The PDK used here is IHP SG13G2 with a modified .lib file: the timing, capacitance and power values were changed, while the .lef, .gds and wire RC files are unchanged. All results below are for the modified .lib, and differ from what the original PDK gives.

<file path="src/rtl/audio_pkg.sv">
// Shared constants and types for the audio slot scheduler.
package audio_pkg;

    localparam int unsigned NSRC  = 4;
    localparam int unsigned SRC_W = 2;
    localparam int unsigned WW    = 4;
    localparam int unsigned MIX_W = 8;

    localparam logic [WW-1:0] WDEF = 4'd1;

    typedef enum logic [SRC_W-1:0] {
        SRC_SPK  = 2'd0,
        SRC_DRUM = 2'd1,
        SRC_AB   = 2'd2,
        SRC_C    = 2'd3
    } src_e;

    typedef logic [NSRC-1:0][WW-1:0] weights_t;

    typedef struct packed {
        logic [MIX_W-1:0] l;
        logic [MIX_W-1:0] r;
    } mix_t;

endpackage

</file>
<file path="src/rtl/audio_next_src.sv">
// Priority search: first source above i_cur with a nonzero weight, else the lowest
// nonzero source overall (o_wrap_c set). o_none_c flags an all-zero weight set.
module audio_next_src
    import audio_pkg::*;
(
    input  logic [NSRC-1:0][WW-1:0] i_wgt,
    input  logic [SRC_W-1:0]        i_cur,
    output logic [SRC_W-1:0]        o_next_c,
    output logic                    o_wrap_c,
    output logic                    o_none_c
);

    always_comb begin
        o_next_c = '0;
        o_wrap_c = 1'b1;
        o_none_c = 1'b1;
        // Descending scans so the lowest qualifying index is written last.
        for (int i = int'(NSRC) - 1; i >= 0; i--) begin
            if (i_wgt[SRC_W'(i)] != '0) begin
                o_none_c = 1'b0;
                o_next_c = SRC_W'(i);
            end
        end
        for (int i = int'(NSRC) - 1; i >= 0; i--) begin
            if ((i > int'(i_cur)) && (i_wgt[SRC_W'(i)] != '0)) begin
                o_wrap_c = 1'b0;
                o_next_c = SRC_W'(i);
            end
        end
    end

endmodule

</file>
<file path="src/rtl/audio_slot_scheduler.sv">
// Weighted time-slot scheduler feeding the shared L/R audio DACs. Shadow weights
// are written through the config port and become active at each frame end.
module audio_slot_scheduler #(
    parameter logic [3:0] WDEF = audio_pkg::WDEF
) (
    input  logic       clock,
    input  logic       reset,
    input  logic       speaker,
    input  logic [7:0] specdrum,
    input  logic [7:0] a,
    input  logic [7:0] b,
    input  logic [7:0] c,
    input  logic       cfgWe,
    input  logic [1:0] cfgA,
    input  logic [7:0] cfgD,
    output logic [7:0] cfgQ,
    output logic [7:0] lmix,
    output logic [7:0] rmix,
    output logic       frame
);

    import audio_pkg::*;

    weights_t         r_act;
    weights_t         r_sh;
    logic [SRC_W-1:0] r_cur;
    logic [WW-1:0]    r_cnt;
    logic [MIX_W-1:0] r_lmix;
    logic [MIX_W-1:0] r_rmix;
    logic             r_frame;

    logic [SRC_W-1:0] w_adv_next;
    logic             w_adv_wrap;
    logic             w_idle;
    logic [SRC_W-1:0] w_first;
    logic             w_slot_more;
    mix_t             w_mix;
    logic             w_unused_first_wrap;
    logic             w_unused_first_none;
    logic             w_unused_cfg;

    audio_next_src u_adv (
        .i_wgt    (r_act),
        .i_cur    (r_cur),
        .o_next_c (w_adv_next),
        .o_wrap_c (w_adv_wrap),
        .o_none_c (w_idle)
    );

    // Searching above the last index always wraps, yielding the lowest nonzero shadow weight.
    audio_next_src u_first (
        .i_wgt    (r_sh),
        .i_cur    (SRC_W'(NSRC - 1)),
        .o_next_c (w_first),
        .o_wrap_c (w_unused_first_wrap),
        .o_none_c (w_unused_first_none)
    );

    assign w_slot_more  = (5'(r_cnt) + 5'd1) < 5'(r_act[r_cur]);
    assign w_unused_cfg = ^cfgD[MIX_W-1:WW];

    always_comb begin
        w_mix = '0;
        case (src_e'(r_cur))
            SRC_SPK: begin
                w_mix.l = {1'b0, {7{speaker}}};
                w_mix.r = {1'b0, {7{speaker}}};
            end
            SRC_DRUM: begin
                w_mix.l = specdrum;
                w_mix.r = specdrum;
            end
            SRC_AB: begin
                w_mix.l = a;
                w_mix.r = b;
            end
            SRC_C: begin
                w_mix.l = c;
                w_mix.r = c;
            end
            default: ;
        endcase
    end

    always_ff @(posedge clock) begin
        if (reset) begin
            r_act   <= {NSRC{WDEF}};
            r_sh    <= {NSRC{WDEF}};
            r_cur   <= '0;
            r_cnt   <= '0;
            r_lmix  <= '0;
            r_rmix  <= '0;
            r_frame <= 1'b0;
        end else begin
            r_frame <= 1'b0;
            if (cfgWe) begin
                r_sh[cfgA] <= cfgD[WW-1:0];
            end
            if (w_idle) begin
                // Nothing active: silence and retry the commit every clock.
                r_act   <= r_sh;
                r_frame <= 1'b1;
                r_cur   <= w_first;
                r_cnt   <= '0;
                r_lmix  <= '0;
                r_rmix  <= '0;
            end else begin
                r_lmix <= w_mix.l;
                r_rmix <= w_mix.r;
                if (w_slot_more) begin
                    r_cnt <= r_cnt + 4'd1;
                end else begin
                    r_cnt <= '0;
                    if (w_adv_wrap) begin
                        r_act   <= r_sh;
                        r_frame <= 1'b1;
                        r_cur   <= w_first;
                    end else begin
                        r_cur <= w_adv_next;
                    end
                end
            end
        end
    end

    assign cfgQ  = {{(MIX_W - WW){1'b0}}, r_sh[cfgA]};
    assign lmix  = r_lmix;
    assign rmix  = r_rmix;
    assign frame = r_frame;

endmodule
</file>
<file path="config.mk">
export PLATFORM = ihp-sg13g2
export DESIGN_NAME = audio_slot_scheduler
export DESIGN_NICKNAME = d
export VERILOG_FILES = /design/src/rtl/audio_pkg.sv /design/src/rtl/audio_next_src.sv /design/src/rtl/audio_slot_scheduler.sv
export SDC_FILE = /design/constraint.sdc
export NUM_CORES = 1
export LEC_CHECK = 0
export ABC_AREA = 1
export BUFFER_PORTS_ARGS = -buffer_cell sg13g2_buf_2
export CELL_PAD_IN_SITES_DETAIL_PLACEMENT = 0
export CELL_PAD_IN_SITES_GLOBAL_PLACEMENT = 2
export CORE_UTILIZATION = 25
export CTS_CLUSTER_DIAMETER = 100
export DETAILED_ROUTE_END_ITERATION = 12
export LIB_FILES = /design/modified/sg13g2_stdcell_typ_1p20V_25C.lib
export PLACE_DENSITY_LB_ADDON = 0.1
export SYNTH_ARGS = -nofsm -noshare
export SYNTH_HDL_FRONTEND = slang
export SYNTH_HIERARCHICAL = 1
export SYNTH_SLANG_ARGS = --single-unit
export TNS_END_PERCENT = 30
</file>
<file path="constraint.sdc">
create_clock -name clock -period 1.3 [get_ports clock]
set_clock_uncertainty 0.05 [all_clocks]
set_input_delay 0.26 -clock clock [delete_from_list [all_inputs] [get_ports clock]]
set_output_delay 0.26 -clock clock [all_outputs]
set_load 0.005 [all_outputs]
</file>
<file path="ihp-sg13g2_excerpts/config.mk">
# Some lines of ihp-sg13g2/config.mk
# A value set with ?= is a default, which the design's own settings replace.
export DONT_USE_CELLS += \
sg13g2_lgcp_1 \
sg13g2_sighold \
sg13g2_slgcp_1 \
sg13g2_dfrbp_2
export IO_PLACER_V ?= Metal2
export IO_PLACER_H ?= Metal3
export CORE_MARGIN ?= 17.5
export PLACE_DENSITY ?= 0.65
export MIN_ROUTING_LAYER    ?= Metal2
export MAX_ROUTING_LAYER    ?= Metal5
</file>
<file path="ihp-sg13g2_excerpts/tech.lef">
# Some lines of ihp-sg13g2/lef/sg13g2_tech.lef
LAYER Metal1
  TYPE ROUTING ;
  DIRECTION HORIZONTAL ;
  PITCH 0.42 ;
  WIDTH 0.16 ;
END Metal1
LAYER Metal2
  TYPE ROUTING ;
  DIRECTION VERTICAL ;
  PITCH 0.48 ;
  WIDTH 0.20 ;
END Metal2
LAYER Metal3
  TYPE ROUTING ;
  DIRECTION HORIZONTAL ;
  PITCH 0.42 ;
  WIDTH 0.20 ;
END Metal3
LAYER Metal4
  TYPE ROUTING ;
  DIRECTION VERTICAL ;
  PITCH 0.48 ;
  WIDTH 0.20 ;
END Metal4
LAYER Metal5
  TYPE ROUTING ;
  DIRECTION HORIZONTAL ;
  PITCH 0.42 ;
  WIDTH 0.20 ;
END Metal5
# Some lines of ihp-sg13g2/lef/sg13g2_stdcell.lef
SITE CoreSite
  CLASS CORE ;
  SIZE 0.48 BY 3.78 ;
END CoreSite
</file>
<file path="ihp-sg13g2_excerpts/setRC.tcl">
# Some lines of ihp-sg13g2/setRC.tcl
# kohm/um and pF/um, for estimates until the routed wires are extracted.
set_layer_rc -layer Metal2 -resistance 2.53519E-03 -capacitance 1.69121E-04
set_layer_rc -layer Metal3 -resistance 1.54329E-03 -capacitance 1.82832E-04
set_layer_rc -layer Metal4 -resistance 6.31424E-04 -capacitance 1.66454E-04
set_layer_rc -layer Metal5 -resistance 6.84051E-04 -capacitance 8.57431E-05
set_wire_rc -signal -resistance 2.07259E-03 -capacitance 1.73072E-04
set_wire_rc -clock -resistance 2.48603E-03 -capacitance 1.44812E-04
</file>
<file path="ihp-sg13g2_excerpts/modified/cells.lib">
/* modified .lib (not the original values) */
/* An excerpt, not the whole library; the values are the modified ones that the flow read. It holds,
   for a selection of cell families, the type with the most total area after synthesis of the first
   run. Some cells of the worst setup path after layout of the first run are included. Some of that
   path's arcs have their delay table, with only the index points near the path's slews and loads.
   Further tables are examples, with their first few index points only. Everything else is left out.
   */
/* /design/modified/sg13g2_stdcell_typ_1p20V_25C.lib (modified) */
library (sg13g2_stdcell_typ_1p20V_25C) {
  delay_model : table_lookup;
  capacitive_load_unit (1,pf);
  leakage_power_unit : "1pW";
  time_unit : "1ns";
  voltage_unit : "1V";
  input_threshold_pct_fall : 50;
  input_threshold_pct_rise : 50;
  nom_voltage : 1.2;
  output_threshold_pct_fall : 50;
  output_threshold_pct_rise : 50;
  slew_lower_threshold_pct_fall : 20;
  slew_lower_threshold_pct_rise : 20;
  slew_upper_threshold_pct_fall : 80;
  slew_upper_threshold_pct_rise : 80;
  power_lut_template (POWER_7x7ds1) {
    variable_1 : input_transition_time;
    variable_2 : total_output_net_capacitance;
  }
  lu_table_template (TIMING_DELAY_7x7ds1) {
    variable_1 : input_net_transition;
    variable_2 : total_output_net_capacitance;
  }
  power_lut_template (passive_POWER_7x1ds1) {
    variable_1 : input_transition_time;
  }
  cell (sg13g2_a21oi_1) {
    area : 9.072;
    cell_leakage_power : 180.874;
    pin (Y) {
      direction : "output";
      function : "!((A1*A2)+B1)";
      timing () {
        related_pin : "A1";
        timing_sense : negative_unate;
        timing_type : combinational;
        cell_rise (TIMING_DELAY_7x7ds1) {
          index_1 ("0.0186, 0.0966");
          index_2 ("0.001, 0.0234");
          values ( \
            "0.0314298, 0.119731", \
            "0.048674, 0.141479" \
          );
        }
      }
    }
    pin (A1) {
      direction : "input";
      capacitance : 0.00316462;
    }
    pin (A2) {
      direction : "input";
      capacitance : 0.00320196;
    }
    pin (B1) {
      direction : "input";
      capacitance : 0.0030222;
    }
  }
  cell (sg13g2_buf_1) {
    area : 7.2576;
    cell_leakage_power : 164.372;
    pin (X) {
      direction : "output";
      function : "A";
      timing () {
        related_pin : "A";
        timing_sense : positive_unate;
        timing_type : combinational;
        cell_rise (TIMING_DELAY_7x7ds1) {
          index_1 ("0.0186, 0.0966, 0.174");
          index_2 ("0.0234, 0.039");
          values ( \
            "0.0634233, 0.0873901", \
            "0.0820754, 0.106081", \
            "0.0939284, 0.117889" \
          );
        }
      }
    }
    pin (A) {
      direction : "input";
      capacitance : 0.0027387;
    }
  }
  cell (sg13g2_dfrbpq_1) {
    area : 48.9888;
    cell_leakage_power : 862.772;
    pin (Q) {
      direction : "output";
      function : "IQ";
      timing () {
        related_pin : "CLK";
        timing_sense : non_unate;
        timing_type : rising_edge;
        cell_rise (TIMING_DELAY_7x7ds1) {
          index_1 ("0.0186, 0.0966");
          index_2 ("0.0234, 0.039");
          values ( \
            "0.17946, 0.214546", \
            "0.210359, 0.245539" \
          );
        }
      }
    }
    pin (CLK) {
      direction : "input";
      capacitance : 0.00365598;
      internal_power () {
        rise_power (passive_POWER_7x1ds1) {
          index_1 ("0.0186, 0.0966, 0.174");
          values ( \
            "0.00673855, 0.0065029, 0.00651901" \
          );
        }
      }
    }
    pin (D) {
      direction : "input";
      capacitance : 0.0018739;
    }
    pin (RESET_B) {
      direction : "input";
      capacitance : 0.00671439;
    }
    ff (IQ,IQN) {
      clear : "RESET_B'";
      clocked_on : "CLK";
      next_state : "D";
    }
  }
  cell (sg13g2_inv_1) {
    area : 5.4432;
    cell_leakage_power : 81.9042;
    pin (Y) {
      direction : "output";
      function : "!(A)";
    }
    pin (A) {
      direction : "input";
      capacitance : 0.00332624;
    }
  }
  cell (sg13g2_inv_4) {
    area : 10.8864;
    pin (Y) {
      direction : "output";
      function : "!(A)";
      timing () {
        related_pin : "A";
        timing_sense : negative_unate;
        timing_type : combinational;
        cell_rise (TIMING_DELAY_7x7ds1) {
          index_1 ("0.0186, 0.0966");
          index_2 ("0.001, 0.0936");
          values ( \
            "0.0160416, 0.0810332", \
            "0.0298234, 0.121751" \
          );
        }
      }
    }
    pin (A) {
      direction : "input";
      capacitance : 0.0130165;
    }
  }
  cell (sg13g2_nand2_1) {
    area : 7.2576;
    cell_leakage_power : 130.805;
    pin (Y) {
      direction : "output";
      function : "!(A*B)";
      timing () {
        related_pin : "A";
        timing_sense : negative_unate;
        timing_type : combinational;
        cell_fall (TIMING_DELAY_7x7ds1) {
          index_1 ("0.0186, 0.0966");
          index_2 ("0.001, 0.0234, 0.039");
          values ( \
            "0.0250239, 0.103038, 0.155943", \
            "0.0439329, 0.137447, 0.191047" \
          );
        }
      }
      internal_power () {
        related_pin : "B";
        rise_power (POWER_7x7ds1) {
          index_1 ("0.0186, 0.0966");
          index_2 ("0.001, 0.0234");
          values ( \
            "0.00164961, 0.00177438", \
            "0.0015206, 0.00165926" \
          );
        }
      }
    }
    pin (A) {
      direction : "input";
      capacitance : 0.00279935;
    }
    pin (B) {
      direction : "input";
      capacitance : 0.00288878;
    }
  }
  cell (sg13g2_nor2_1) {
    area : 7.2576;
    cell_leakage_power : 98.679;
    pin (Y) {
      direction : "output";
      function : "!(A+B)";
      timing () {
        related_pin : "B";
        timing_sense : negative_unate;
        timing_type : combinational;
        cell_fall (TIMING_DELAY_7x7ds1) {
          index_1 ("0.0186, 0.0966");
          index_2 ("0.001, 0.0234");
          values ( \
            "0.0133826, 0.0449818", \
            "0.0263499, 0.0730664" \
          );
        }
      }
      internal_power () {
        related_pin : "B";
        rise_power (POWER_7x7ds1) {
          index_1 ("0.0186, 0.0966");
          index_2 ("0.001, 0.0234, 0.039");
          values ( \
            "0.00182498, 0.00216632, 0.00216837", \
            "0.00175682, 0.00195938, 0.0019884" \
          );
        }
      }
    }
    pin (A) {
      direction : "input";
      capacitance : 0.00331434;
    }
    pin (B) {
      direction : "input";
      capacitance : 0.00318178;
    }
  }
  cell (sg13g2_nor2b_2) {
    area : 12.7008;
    pin (Y) {
      direction : "output";
      function : "!(A+!B_N)";
      timing () {
        related_pin : "A";
        timing_sense : negative_unate;
        timing_type : combinational;
        cell_rise (TIMING_DELAY_7x7ds1) {
          index_1 ("0.0186, 0.0966");
          index_2 ("0.001, 0.0468, 0.078");
          values ( \
            "0.0187404, 0.10182, 0.156826", \
            "0.0312962, 0.123368, 0.17846" \
          );
        }
      }
    }
    pin (A) {
      direction : "input";
      capacitance : 0.0061821;
    }
    pin (B_N) {
      direction : "input";
      capacitance : 0.00292171;
    }
  }
  cell (sg13g2_o21ai_1) {
    area : 9.072;
    cell_leakage_power : 268.477;
    pin (Y) {
      direction : "output";
      function : "!((A1+A2)*B1)";
      timing () {
        related_pin : "A1";
        timing_sense : negative_unate;
        timing_type : combinational;
        cell_rise (TIMING_DELAY_7x7ds1) {
          index_1 ("0.0186, 0.0966");
          index_2 ("0.001, 0.0234, 0.039");
          values ( \
            "0.062831, 0.210209, 0.311125", \
            "0.0896274, 0.24067, 0.341852" \
          );
        }
      }
    }
    pin (A1) {
      direction : "input";
      capacitance : 0.00354013;
    }
    pin (A2) {
      direction : "input";
      capacitance : 0.00350763;
    }
    pin (B1) {
      direction : "input";
      capacitance : 0.00337011;
    }
  }
  cell (sg13g2_or2_1) {
    area : 9.072;
    cell_leakage_power : 159.704;
    pin (X) {
      direction : "output";
      function : "(A+B)";
      timing () {
        related_pin : "A";
        timing_sense : positive_unate;
        timing_type : combinational;
        cell_rise (TIMING_DELAY_7x7ds1) {
          index_1 ("0.0186, 0.0966");
          index_2 ("0.001, 0.0234");
          values ( \
            "0.0411477, 0.0893089", \
            "0.0682772, 0.11682" \
          );
        }
      }
    }
    pin (A) {
      direction : "input";
      capacitance : 0.00330813;
    }
    pin (B) {
      direction : "input";
      capacitance : 0.00307814;
    }
  }
  cell (sg13g2_tielo) {
    area : 7.2576;
    cell_leakage_power : 71.153;
    pin (L_LO) {
      direction : "output";
      function : "0";
    }
  }
  cell (sg13g2_xnor2_1) {
    area : 14.5152;
    cell_leakage_power : 239.563;
    pin (Y) {
      direction : "output";
      function : "!(A^B)";
      timing () {
        related_pin : "A";
        timing_sense : non_unate;
        timing_type : combinational;
        cell_rise (TIMING_DELAY_7x7ds1) {
          index_1 ("0.0186, 0.0966, 0.174");
          index_2 ("0.001, 0.0234");
          values ( \
            "0.0326377, 0.111849", \
            "0.0491627, 0.13115", \
            "0.0594283, 0.14782" \
          );
        }
      }
    }
    pin (A) {
      direction : "input";
      capacitance : 0.00618397;
    }
    pin (B) {
      direction : "input";
      capacitance : 0.00559714;
    }
  }
}
</file>
(results with the modified .lib)
## Cells and area after synthesis of the first run, for the excerpt's cell types

Instances and area:

| cell | count | total area (µm²) |
|---|---|---|
| dfrbpq_1 | 55 | 2694.4 |
| nor2_1 | 77 | 558.8 |
| nand2_1 | 47 | 341.1 |
| a21oi_1 | 28 | 254.0 |
| inv_1 | 22 | 119.8 |
| buf_1 | 14 | 101.6 |
| o21ai_1 | 4 | 36.3 |
| tielo | 3 | 21.8 |
| xnor2_1 | 1 | 14.5 |
| nor2b_2 | 1 | 12.7 |
| inv_4 | 1 | 10.9 |
| or2_1 | 1 | 9.1 |
| types not in the excerpt (14) | 113 | 1164.6 |
| total | 367 | 5339.6 |

## Cell delays on the worst setup path of the routed design of the first run

Loads are pin plus wire capacitance. Wire resistance can move a delay away from a plain table lookup.

- Kind: flip-flop to flip-flop
- Launch clock arrival: 0.0949 ns

Arcs:

| cell | timing arc | edges | wire delay to the input (ns) | input transition (ns) | load (pF) | cell delay (ns) | output arrival (ns) |
|---|---|---|---|---|---|---|---|
| dfrbpq_1 | CLK -> Q | rise -> rise | 0.0000 | 0.0186 | 0.0355 | 0.2064 | 0.3013 |
| nand2_2 | B -> Y | rise -> fall | 0.0004 | 0.1209 | 0.0309 | 0.1150 | 0.4168 |
| inv_4 | A -> Y | fall -> rise | 0.0005 | 0.0916 | 0.0444 | 0.0707 | 0.4880 |
| nand2_1 | A -> Y | rise -> fall | 0.0008 | 0.0611 | 0.0031 | 0.0434 | 0.5322 |
| nand2_1 | A -> Y | fall -> rise | 0.0000 | 0.0309 | 0.0092 | 0.0421 | 0.5743 |
| nor2_1 | B -> Y | rise -> fall | 0.0002 | 0.0434 | 0.0144 | 0.0390 | 0.6135 |
| nor2_1 | A -> Y | fall -> rise | 0.0004 | 0.0334 | 0.0042 | 0.0398 | 0.6536 |
| nor2_1 | B -> Y | rise -> fall | 0.0000 | 0.0320 | 0.0027 | 0.0182 | 0.6719 |
| nor2b_1 | B_N -> Y | fall -> fall | 0.0000 | 0.0146 | 0.0068 | 0.0434 | 0.7153 |
| nor2b_2 | A -> Y | fall -> rise | 0.0001 | 0.0206 | 0.0374 | 0.0848 | 0.8002 |
| buf_2 | A -> X | rise -> rise | 0.0010 | 0.1019 | 0.0314 | 0.0781 | 0.8792 |
| buf_1 | A -> X | rise -> rise | 0.0007 | 0.0411 | 0.0326 | 0.0828 | 0.9626 |
| nor3_1 | C -> Y | rise -> fall | 0.0001 | 0.0762 | 0.0110 | 0.0431 | 1.0058 |
| nor3_2 | B -> Y | fall -> rise | 0.0002 | 0.0347 | 0.0027 | 0.0472 | 1.0532 |

- Arrival: 1.0532 ns
- Required time: 1.2485 ns
- Slack: 0.1953 ns

(results with the modified .lib)
==> results.toml, run 1 <==
[drt]
routed_via_density = 5.05
wl_um = 11800
routedWlPerCell_um = 23.8
drt-initial-drc-count = 101
drc = 0
ant_nets = 0
num_vias = 2510
first_pass_iters = 6

[die]
die_x_um = 181
dieArea_mm2 = 0.0327
taps = 0
die_h_um = 181
initial_core_util = 0.255
num_rows = 38
core_mm2 = 0.0209
pin_count = 71

[yosys]
ys_warn_count = 5
avgSynthCellArea_um2 = 14.6
synth_cells = 364
netlist_area_mm2 = 0.00532

[placement]
portBuffers = 62
placed_cells = 487
place_congestion = 0.516
place_ws_ns = 0.171
hpwl_um = 9570

[timing]
drv_fanout = 0
setup_viol = 0
period_minus_slack_ns = 1.10
max_freq_mhz = 905
hold_viol = 0
worstMarginPinSlew_ns = 0.195
rsz0062_at_grt = "false"
slew_headroom = 0.922
tns_ns = 0
slew_viol_final = 0
finalCritPeriodShare = 0.850
timing.final.ws_setup_ns = 0.195

[cells_and_area]
fin_nets = 544
diodes = 0
final_util = 0.312
drive_gt1_frac = 0.201
fin_cells = 497
areaGrowthSynthToFinish_pct = 22.5
fill_cells = 1467

[min_path]
holdCritPathClass = "reg -> reg"

[clock_tree]
holdBufCountCts = 0
numCtsBuffers = 9
clk_latency_ns = 0.10
postCtsSetupRepairBufs = 0
cts_tree = "built"
postCtsResizedCells = 0
clkSinkCount = 55
cts-root-buf = "buf_8"
htreeDepth = 3
clk_pin_slew_worst_paths_ns = 0.02
cts_buffer_depth = 2

[power_and_ir_drop]
switchingPower_mw = 1.61
max-vdd-ir-drop_mv = 4.42
p_per_area_mw_per_mm2 = 620
p_total_mw = 4.04
pwr-share-comb = 0.353
share_seq_of_total_power = 0.446
power_frac_clock = 0.201
p_leak_nw = 1140
swShare = 0.400
p_int_mw = 2.42

[global_routing]
antenna_found_initial = 0
grt_overflow = 0
grt_pass1_vias = 2733
track_usage = 0.0497
grt_max_degree = 9
grt_first_pass_wirelength_um = 18200

[critical_path]
cp-end-kind = "flip-flop"
crit_path_start_kind = "flip-flop"
cp.required_ns = 1.25
crit_path_max_fanout = 8
criticalPathCategory = "reg -> reg"
arrival_ns = 1.05
path_cells = "nand2_2, inv_4, nand2_1, nand2_1, nor2_1, nor2_1, nor2_1, nor2b_1, nor2b_2, buf_2, buf_1, nor3_1, nor3_2"
cpMaxStageDelayCell = "dfrbpq_1"
crit_top_cell = "nor2_1"
critPathMaxStageDelay_ns = 0.21

[flow_run]
drv_cap = 0

[run_status]
status = "finished clean"
==> metal layers <==
layer / wire, um / global-route usage
Metal5: 0 / 0
Metal2: 6450 / 0.123
Metal4: 48 / 0
Metal3: 5300 / 0.0807
==> layout make-up <==
cell class / count / area [um2] / share of cell area
clock buffers: 9 / 212 / 0.0326
clock inverters: 1 / 5.44 / 0.000836
inverters: 25 / 145 / 0.0223
multi-input cells: 261 / 2280 / 0.350
flip-flops and latches: 55 / 2690 / 0.414
tie cells: 63 / 457 / 0.0702
repair buffers: 83 / 717 / 0.110
==> cell usage in the layout (no fill, tap or decap) <==
cell / count
nor2_1: 76
buf_2: 63
tiehi: 57
dfrbpq_1: 55
nand2_1: 45
nor3_1: 38
a21oi_1: 28
inv_1: 23
nor2b_1: 21
buf_1: 20
nand3_1: 13
nor2_2: 10
nor3_2: 10
buf_8: 9
a22oi_1: 6
tielo: 6
nand2_2: 4
o21ai_1: 4
inv_2: 2
a221oi_1: 2
xor2_1: 1
xnor2_1: 1
inv_4: 1
or2_1: 1
nor2b_2: 1
==> critical path: cells and delay by family, from the launching register on <==
family,cells,cell delay [ns]
buf+inv,3,0.23
flops,1,0.21
simple gates,10,0.51
==> final timing paths <==
| check | start | cells past startpoint | slack [ns] | end |
|---|---|---|---|---|
| hold reg to reg | r_act[13]$_SDFFE_PP0P_ | 2 | 0.18 | r_act[13]$_SDFFE_PP0P_ |
| setup reg to reg | r_cur[0]$_SDFFE_PP0P_ | 13 | 0.20 | r_act[13]$_SDFFE_PP0P_ |
| setup / recovery | r_cur[0]$_SDFFE_PP0P_ | 13 | 0.20 | r_act[13]$_SDFFE_PP0P_ |
| hold / removal | r_act[13]$_SDFFE_PP0P_ | 2 | 0.18 | r_act[13]$_SDFFE_PP0P_ |
==> state kept, by name, indices dropped and copies added, names as in the netlist <==
register,flops
r_act,16
r_sh,16
lmix,8
rmix,8
r_cnt,4
r_cur,2
frame,1
==> power by group through the flow <==
stage,clock (mW),sequential (mW),combinational [mW]
2_1_floorplan,0,1.78,1.03
3_3_place_gp,0,1.81,1.47
3_5_place_dp,0,1.81,1.46
4_1_cts,0.851,1.81,1.46
5_1_grt,0.917,1.83,1.67
6_report,0.813,1.80,1.42
==> through the flow <==
stage	instance area, um2	hold slack, ns
5_1_grt	6510	0.194
3_5_place_dp	6300	0.180
3_3_place_gp	6300	0.182
6_report	6510	0.180
4_1_cts	6510	0.185
2_1_floorplan	5750	0.164
Power figures use the tool's default switching activity.
==> run 2, diff against run 1 <==
--- a/config.mk
+++ b/config.mk
@@ -5,7 +5,7 @@
 export SDC_FILE = /design/constraint.sdc
 export NUM_CORES = 1
 export LEC_CHECK = 0
-export ABC_AREA = 1
+export ABC_AREA = 0
 export BUFFER_PORTS_ARGS = -buffer_cell sg13g2_buf_2
 export CELL_PAD_IN_SITES_DETAIL_PLACEMENT = 0
 export CELL_PAD_IN_SITES_GLOBAL_PLACEMENT = 2
==> constraint.sdc (replaced) <==
create_clock -name clock -period 0.9 [get_ports clock]
set_clock_uncertainty 0.05 [all_clocks]
set_input_delay 0.18 -clock clock [delete_from_list [all_inputs] [get_ports clock]]
set_output_delay 0.18 -clock clock [all_outputs]
set_load 0.005 [all_outputs]
(results with the modified .lib)
==> run 2 against run 1 <==
The flow now finishes with violations (setup timing). Synthesized cell count is 14% lower. Area after synthesis is 5.0% higher. Utilization is 2.1 points higher. Critical path depth is 3 lower. First-iteration DRC count is 9.9% higher. Flip-flop and latch count stayed put. Clock-buffer cell count stayed put. Clock power is 46% higher. Non-clock buffer count is 63 higher. Sequential share of layout area is 4.4 points lower. Final area is 12% higher. Largest cell class unchanged.
==> results.toml, run 2 <==
[run_status]
status = "complete, but fails checks"
violations = "setup timing"

[timing]
drv_fanout = 0
timing.final.ws_setup_ns = -0.120
tns_ns = -2.37
hold_viol = 0
setup_viol = 23
period_minus_slack_ns = 1.02
worstMarginPinSlew_ns = 0.177
slew_viol_final = 0
max_freq_mhz = 980
rsz0062_at_grt = "true"
slew_headroom = 0.930
finalCritPeriodShare = 1.13

[critical_path]
path_delay_family = "multiplexers"
cp-end-kind = "flip-flop"
crit_top_cell = "buf_8"
arrival_ns = 0.97
cp.required_ns = 0.85
path_cells = "buf_8, mux4_1, buf_1, a21oi_1, nor2_1, or3_1, a221oi_1, buf_2, buf_8, mux2_2"
crit_path_max_fanout = 8
cpMaxStageDelayCell = "dfrbpq_2"
critPathMaxStageDelay_ns = 0.15
criticalPathCategory = "reg -> reg"
critPathBufInv = 4
crit_path_start_kind = "flip-flop"

[cells_and_area]
reg_top3 = "r_act: 16 flops, r_sh: 16 flops"
areaGrowthSynthToFinish_pct = 30.8
fin_nets = 549
final_common_cell = "buf_2"
diodes = 0
layout_common_cells = "77 x buf_2, 61 x buf_1, 57 x tiehi, 50 x dfrbpq_1, 36 x nor2b_1"
drive_gt1_frac = 0.219

[die]
num_rows = 39
die_h_um = 184
taps = 0
die_x_um = 184
dieArea_mm2 = 0.0340
core_mm2 = 0.0219
initial_core_util = 0.255
pin_count = 71

[placement]
portBuffers = 62
place_ws_ns = -0.139
hpwl_um = 9410
place_congestion = 0.472

[global_routing]
grt_max_degree = 9
grt_overflow = 0
track_usage = 0.0483
antenna_found_initial = 0
grt_first_pass_wirelength_um = 18200
grt_pass1_vias = 2724

[power_and_ir_drop]
p_total_mw = 5.31
power_frac_clock = 0.224
switchingPower_mw = 1.74
p_per_area_mw_per_mm2 = 727
max-vdd-ir-drop_mv = 9.92
pwr-share-comb = 0.334
p_int_mw = 3.57
swShare = 0.327
share_seq_of_total_power = 0.442
p_leak_nw = 1180

[yosys]
synth_cells = 312
ys_warn_count = 5
netlist_area_mm2 = 0.00558
avgSynthCellArea_um2 = 17.9

[clock_tree]
cts-root-buf = "buf_8"
cts_buffer_depth = 2
cts_tree = "built"
holdBufCountCts = 0
htreeDepth = 3
clk_latency_ns = 0.10
numCtsBuffers = 9
clkSinkCount = 55
clk_pin_slew_worst_paths_ns = 0.02

[drt]
wl_metal2_um = 6610
wl_um = 11800
wl_metal4_um = 147
drc = 0
ant_nets = 0
wl_metal3_um = 5080
first_pass_iters = 4
num_vias = 2540
routedWlPerCell_um = 23.6
routed_via_density = 5.06
drt-initial-drc-count = 111

[flow_run]
drv_cap = 0

[min_path]
holdCritPathClass = "in -> reg"
## run 2: changes by cell type in the layout (fill, tap and decap cells not counted), sizes merged, moves of 10 or more
cell	delta
nor2	-79
nand2b	+10
inv	-18
nor2b	+15
nand2	-23
nor3	-43
or2	+15
buf	+63
mux2	+30
## run 2: power by group through the flow
stage               sequential, mW  combinational (mW)  clock, mW
finish                        2.35                1.77       1.19
CTS                           2.35                1.81       1.27
global route                  2.37                1.99       1.35
floorplan                     2.35                1.19          0
detailed placement            2.36                1.72          0
global placement              2.35                1.72          0
## run 2: timing repair
item	in CTS	in global routing
hold endpoints to repair	0	0
endpoints found under the setup margin	23	23
resized for setup	7	0
pin swaps	9	5
setup buffers	4	3
## run 2: area by class of cell
| type | instances | area [um2] |
|---|---|---|
| clock buffers | 9 | 212 |
| clock inverters | 1 | 5.44 |
| fillers | 1520 | 14600 |
| inverters | 7 | 39.9 |
| multi-input cells | 221 | 2590 |
| flip-flops and latches | 55 | 2700 |
| tie cells | 63 | 457 |
| repair buffers | 146 | 1300 |
## run 2: worst reg2reg max path: stages, from the launching register on
cell	delay, ns
dfrbpq_2	0.15
buf_8	0.05
mux4_1	0.13
buf_1	0.04
a21oi_1	0.04
nor2_1	0.03
or3_1	0.11
a221oi_1	0.10
buf_2	0.08
buf_8	0.05
mux2_2	0.10
## run 2: stage by stage
stage               utilization  cells  area [um2]  hold slack, ns
global route              0.333    502        7310           0.141
CTS                       0.332    499        7280           0.137
detailed placement        0.319    485        6990           0.192
global placement          0.318    484        6980           0.191
floorplan                     -    371        6030           0.153
finish                    0.333    502        7310           0.149
## run 2: final timing paths
path / slack, ns / end / from / cells past startpoint
worst max-delay path: -0.12 / r_act[4]$_SDFFE_PP1P_ / r_cur[0]$_SDFFE_PP0P_ / 10
worst min-delay path: 0.15 / lmix[0]$_SDFF_PP0_ / a[0] / 3
worst max register to register: -0.12 / r_act[4]$_SDFFE_PP1P_ / r_cur[0]$_SDFFE_PP0P_ / 10
worst min register to register: 0.19 / r_cnt[0]$_SDFF_PP0_ / r_cnt[0]$_SDFF_PP0_ / 2
## run 2: layer usage
layer,part of all wire,GRT usage
Metal2,0.56,0.119
Metal3,0.43,0.0782
Metal4,0.012,0.000264
Metal5,0,0
